<file path="src/rtl/button_conditioner.sv">
// Synchronises, debounces and one-hot-qualifies 4 product and 3 money push buttons; outputs are registered.
// Latency DB_CYCLES+3 edges from raw change to output change; no flow control, outputs are plain levels.
module button_conditioner #(
  parameter int DB_CYCLES = 8,
  parameter int CNT_W     = 4
) (
  input  logic       clock,
  input  logic       reset,
  input  logic [3:0] pb_p,
  input  logic [2:0] pb_d,
  output logic [3:0] P,
  output logic [2:0] D,
  output logic       err_p,
  output logic       err_d
);

  localparam int NB = 7;
  localparam logic [CNT_W-1:0] CNT_LAST = CNT_W'(DB_CYCLES - 1);

  typedef enum logic [1:0] {
    IDLE  = 2'd0,
    VALID = 2'd1,
    BLOCK = 2'd2
  } state_t;

  logic [NB-1:0]    raw;
  logic [NB-1:0]    s1;
  logic [NB-1:0]    s2;
  logic [NB-1:0]    st;
  logic [CNT_W-1:0] cnt [NB];

  assign raw = {pb_d, pb_p};

  // Any cycle where s2 agrees with st restarts the count, so short glitches never land.
  always_ff @(posedge clock) begin
    if (reset) begin
      s1 <= '0;
      s2 <= '0;
      st <= '0;
      for (int i = 0; i < NB; i++) cnt[i] <= '0;
    end else begin
      s1 <= raw;
      s2 <= s1;
      for (int i = 0; i < NB; i++) begin
        if (s2[i] == st[i]) begin
          cnt[i] <= '0;
        end else if (cnt[i] == CNT_LAST) begin
          st[i]  <= s2[i];
          cnt[i] <= '0;
        end else begin
          cnt[i] <= cnt[i] + CNT_W'(1);
        end
      end
    end
  end

  for (genvar g = 0; g < 2; g++) begin : g_grp
    localparam int W   = (g == 0) ? 4 : 3;
    localparam int LSB = (g == 0) ? 0 : 4;

    state_t         state;
    state_t         state_n;
    logic [W-1:0]   s;
    logic [W-1:0]   code;
    logic [W-1:0]   code_n;
    logic [W-1:0]   out_q;
    logic [W-1:0]   out_n;
    logic           err_q;
    logic           err_n;
    logic           one_hot;

    assign s       = st[LSB +: W];
    assign one_hot = (s != '0) && ((s & (s - W'(1))) == '0);

    always_ff @(posedge clock) begin
      if (reset) begin
        state <= IDLE;
        code  <= '0;
        out_q <= '0;
        err_q <= 1'b0;
      end else begin
        state <= state_n;
        code  <= code_n;
        out_q <= out_n;
        err_q <= err_n;
      end
    end

    always_comb begin
      state_n = state;
      code_n  = code;
      out_n   = out_q;
      err_n   = err_q;
      case (state)
        IDLE: begin
          if (one_hot) begin
            state_n = VALID;
            code_n  = s;
            out_n   = s;
          end else if (s != '0) begin
            state_n = BLOCK;
            err_n   = 1'b1;
          end
        end
        VALID: begin
          if (s == '0) begin
            state_n = IDLE;
            out_n   = '0;
          end else if (s != code) begin
            state_n = BLOCK;
            out_n   = '0;
            err_n   = 1'b1;
          end
        end
        BLOCK: begin
          // Only a full release unblocks; a leftover single bit is not a fresh press.
          if (s == '0) begin
            state_n = IDLE;
            err_n   = 1'b0;
          end
        end
        default: begin
          state_n = IDLE;
          out_n   = '0;
          err_n   = 1'b0;
        end
      endcase
    end

    if (g == 0) begin : g_out_p
      assign P     = out_q;
      assign err_p = err_q;
    end else begin : g_out_d
      assign D     = out_q;
      assign err_d = err_q;
    end
  end

endmodule

</file>
<file path="config.mk">
export PLATFORM = ihp-sg13g2
export DESIGN_NAME = button_conditioner
export DESIGN_NICKNAME = d
export VERILOG_FILES = /design/src/rtl/button_conditioner.sv
export SDC_FILE = /design/constraint.sdc
export NUM_CORES = 1
export LEC_CHECK = 0
export ABC_AREA = 1
export BUFFER_PORTS_ARGS = -buffer_cell sg13g2_buf_2
export CORE_MARGIN = 20
export CORE_UTILIZATION = 63
export CTS_CLUSTER_SIZE = 6
export DETAILED_ROUTE_END_ITERATION = 10
export PLACE_DENSITY = 0.84
export SYNTH_ARGS = -nofsm -noshare
export SYNTH_HDL_FRONTEND = slang
export SYNTH_SLANG_ARGS = --single-unit
</file>
<file path="constraint.sdc">
create_clock -name clock -period 1.5 [get_ports clock]
set_clock_uncertainty 0.05 [all_clocks]
set_input_delay 0.15 -clock clock [delete_from_list [all_inputs] [get_ports clock]]
set_output_delay 0.15 -clock clock [all_outputs]
set_load 0.1 [all_outputs]
</file>
==> results.cfg <==
[status]
outcome = finished, violations left
failing_checks = max-fanout violations

[sta]
timing.fmax_mhz = 877.9
pins_over_their_fanout_limit = 1
rsz0062_at_grt = no
max_slew_margin = 0.9110
max_slew.worst_pin.slew_ns = 0.2232
worst_hold_slack_ns = 0.2092
period_share = 0.7594
hold_viol = 0
setup_viol_count_final = 0
maxSlewViolCount = 0
layout_min_cycle_time_ns = 1.139
total_neg_setup_slack_ns = 0

[clocking]
clock_root_buffer = sg13g2_buf_4
cts-buffers-inserted = 17
postCtsResizedCells = 0
tritoncts = done
tritoncts_num_sinks = 69
cts.reportedPaths.clkPinSlew_ns = 0.03
cts_max_path_buffers = 2
cts.htree.levels = 4
cts_post_setup_buffers_inserted = 0
clkLatencyLatePin_ns = 0.33

[die]
design.die.area_um2 = 17820
well_tap_count = 0
floorplan.initialDensity = 0.6516
placementRows = 24
io_pins = 18
dieWidth_um = 133.5
chipHeight_um = 133.5
design.core.area_um2 = 8448

[worst_setup_path]
critical-path-max-stage-delay_ns = 0.24
worst_ep_required_time_ns = 1.64
critical-path-slowest-cell = sg13g2_dfrbpq_1
ff2ff_path_depth = 7
startpoint_type = flop
timing.critical_path.arrival_ns = 1.28
worst_path_dominant_cell_family = simple AND/OR/NAND/NOR gates
rr_startpoint = st[0]$_SDFFE_PP0P_
timing.critical_path.cells = nor2_2 > nand2_2 > xnor2_1 > nand2_1 > nor2_2 > nand2_1 > a21oi_1
total_buffers_and_inverters_traversed_by_the_critical_path = 0
r2r_slack_ns = 0.36
regToRegEndpoint = P[2]$_SDFFE_PP0P_
timing.setup.critical_path_class = flop to flop
worstSetupEndpointType = flop
worstPathMaxFanout = 6

[cells_and_area]
fillerInstances = 330
finalNetCount = 450
antenna-diode-count = 0
area_growth_syn_to_layout_pct = 22.61
drive_gt1_frac = 0.1022
highest_count_cells_in_the_layout_ignoring_fill_and_taps = 69 x sg13g2_dfrbpq_1, 69 x sg13g2_tiehi, 53 x sg13g2_inv_1
multi_input_area_um2 = 1845
seqCellArea_um2 = 3380

[route]
dr.pass1.iters = 4
vias_per_cell = 4.913
remaining_drc_errors = 0
drt_iter0_markers = 127
ant_nets = 0
detailroute.via_count = 2211
sum_of_routed_wire_length_over_all_layers_um = 7465
avgRoutedWirePerCell_um = 16.59

[grt]
number_of_global_route_vias_before_repair = 2138
gr-usage-all-layers = 0.06375
grt_pass1_wl_um = 12360
number_of_antenna_violations_at_the_first_check_in_global_routing = 0
globalRoute.totalOverflow = 0
grt_max_degree = 17

[power_and_ir_drop]
power_density_nw_per_um2 = 587.8
total_leakage_power_nw = 145.2
worst_ir_drop_vdd_mv = 4.155
internal-power_mw = 3.388
sequentialPowerShare = 0.638
p_switching_uw = 579.3
clock_power_share = 0.333
netSwitchingFraction = 0.1460
power.combinational.fraction = 0.029

[logic_synthesis]
synth_comb_area_leader = simple AND/OR/NAND/NOR gates
yosys.area_share.xor_xnor = 0.03955
synth-seq-area-share = 0.6140
yosys-mux-area-fraction = 0
number_of_flip_flops_and_latches_in_the_synthesized_netlist = 69
postSynthAreaPerCell_um2 = 16.83
ys.warnings.count = 1
synth_cells = 327
synth-compound-area-share = 0.08603
synth_simple_gate_area_share = 0.2096
post_synth_num_cell_types = 20
syn_area_um2 = 5505

[hold_path]
timing.hold.worst.class = flop to flop
hp-start = s1[6]$_SDFF_PP0_
min_to = s2[6]$_SDFF_PP0_
hold_path_depth = 1

[placed_design]
gp_routability_congestion = 0.4948
io_buffers = 17
dp.final_hpwl_um = 5541

[run]
cap_violations = 0
[cell families (layout without fill, tap and decap cells)]
logic type / Yosys count / count (layout)
flip-flops: 69 / 69
AO/OA/AOI/OAI: 51 / 51
buffers and inverters: 48 / 103
other: 1 / 69
AND/OR/NAND/NOR: 143 / 143
XOR/XNOR: 15 / 15
[synthesized netlist by cell type]
cell             instances  area, µm²
sg13g2_xnor2_1          15      217.7
sg13g2_nor2_1           48      348.4
sg13g2_a21oi_1          40      362.9
sg13g2_nand3_1           4      36.29
sg13g2_nand2b_1          1      9.072
sg13g2_nor3_2            2      32.66
sg13g2_nand2_2           2      21.77
sg13g2_o21ai_1           9      81.65
sg13g2_inv_1            42      228.6
sg13g2_inv_2             2      14.52
sg13g2_and2_1            2      18.14
sg13g2_buf_1             4      29.03
sg13g2_nand2_1          45      326.6
sg13g2_or2_1             1      9.072
sg13g2_nor2_2            4      43.55
sg13g2_dfrbpq_1         69       3380
sg13g2_nor2b_1          23      208.7
sg13g2_nor3_1           11      99.79
sg13g2_tiehi             1      7.258
sg13g2_a21oi_2           2      29.03
[repair_timing]
action / CTS / global route
endpoints found under the setup margin: 0 / 0
hold buffers: 8 / 0
hold endpoints to repair: 8 / 0
[worst register-to-register path: cells and delay by family, from the launching register on]
family	cells	stage delay [ns]
flops	1	0.24
compound gates	1	0.13
simple gates	5	0.50
xor+xnor	1	0.08
[power by group through the flow]
stage / combinational, mW / clock (mW) / sequential (mW)
after floorplan: 0.0663 / 0 / 2.56
after global placement: 0.0978 / 0 / 2.55
after detailed placement: 0.0993 / 0 / 2.55
after CTS: 0.112 / 1.35 / 2.53
after global routing: 0.130 / 1.43 / 2.53
final: 0.116 / 1.32 / 2.53
[worst max path at each step]
stage | from | to | slack, ns | depth (start not counted)
floorplan | st[1]$_SDFFE_PP0P_ | err_p$_SDFFE_PP0P_ | 0.56 | 8
global placement | st[0]$_SDFFE_PP0P_ | g_grp[0].code[0]$_SDFFE_PP0P_ | 0.44 | 7
detailed placement | st[0]$_SDFFE_PP0P_ | P[2]$_SDFFE_PP0P_ | 0.38 | 7
CTS | st[0]$_SDFFE_PP0P_ | P[2]$_SDFFE_PP0P_ | 0.35 | 7
global route | st[0]$_SDFFE_PP0P_ | P[2]$_SDFFE_PP0P_ | 0.24 | 7
finish | st[0]$_SDFFE_PP0P_ | P[2]$_SDFFE_PP0P_ | 0.36 | 7
[metal layers]
layer / part of all wire / vias up / GRT usage / routed length (µm)
Metal4: 0.033 / 0 / 0 / 243
Metal2: 0.60 / 928 / 0.1820 / 4483
Metal5: 0 / - / 0 / 0
Metal1: - / 1246 / - / -
Metal3: 0.37 / 37 / 0.08597 / 2738
[area by class of cell]
type / instances / share of cell area
flip-flops and latches: 69 / 0.5008
tie cells: 69 / 0.07419
multi-input cells: 209 / 0.2734
clock buffers: 17 / 0.05806
repair buffers: 31 / 0.04866
clock inverters: 11 / 0.008871
inverters: 44 / 0.03602
[metrics by stage]
step	std cells	total power, mW	util	worst slack [ns]	cell area (µm²)
floorplan	395	2.630	-	0.5592	5998
global placement	414	2.651	0.7300	0.4358	6167
detailed placement	414	2.654	0.7300	0.3824	6167
CTS	450	3.995	0.7990	0.3533	6750
global route	450	4.089	0.7990	0.2418	6750
finish	450	3.968	0.7990	0.3609	6750
[state kept, by name (all words and copies together), names as in the netlist]
name         cells
g_grp.state      4
s2               7
err_p            1
err_d            1
g_grp.code       7
cnt             28
st               7
P                4
s1               7
D                3
(Power assumes the default switching activity.)
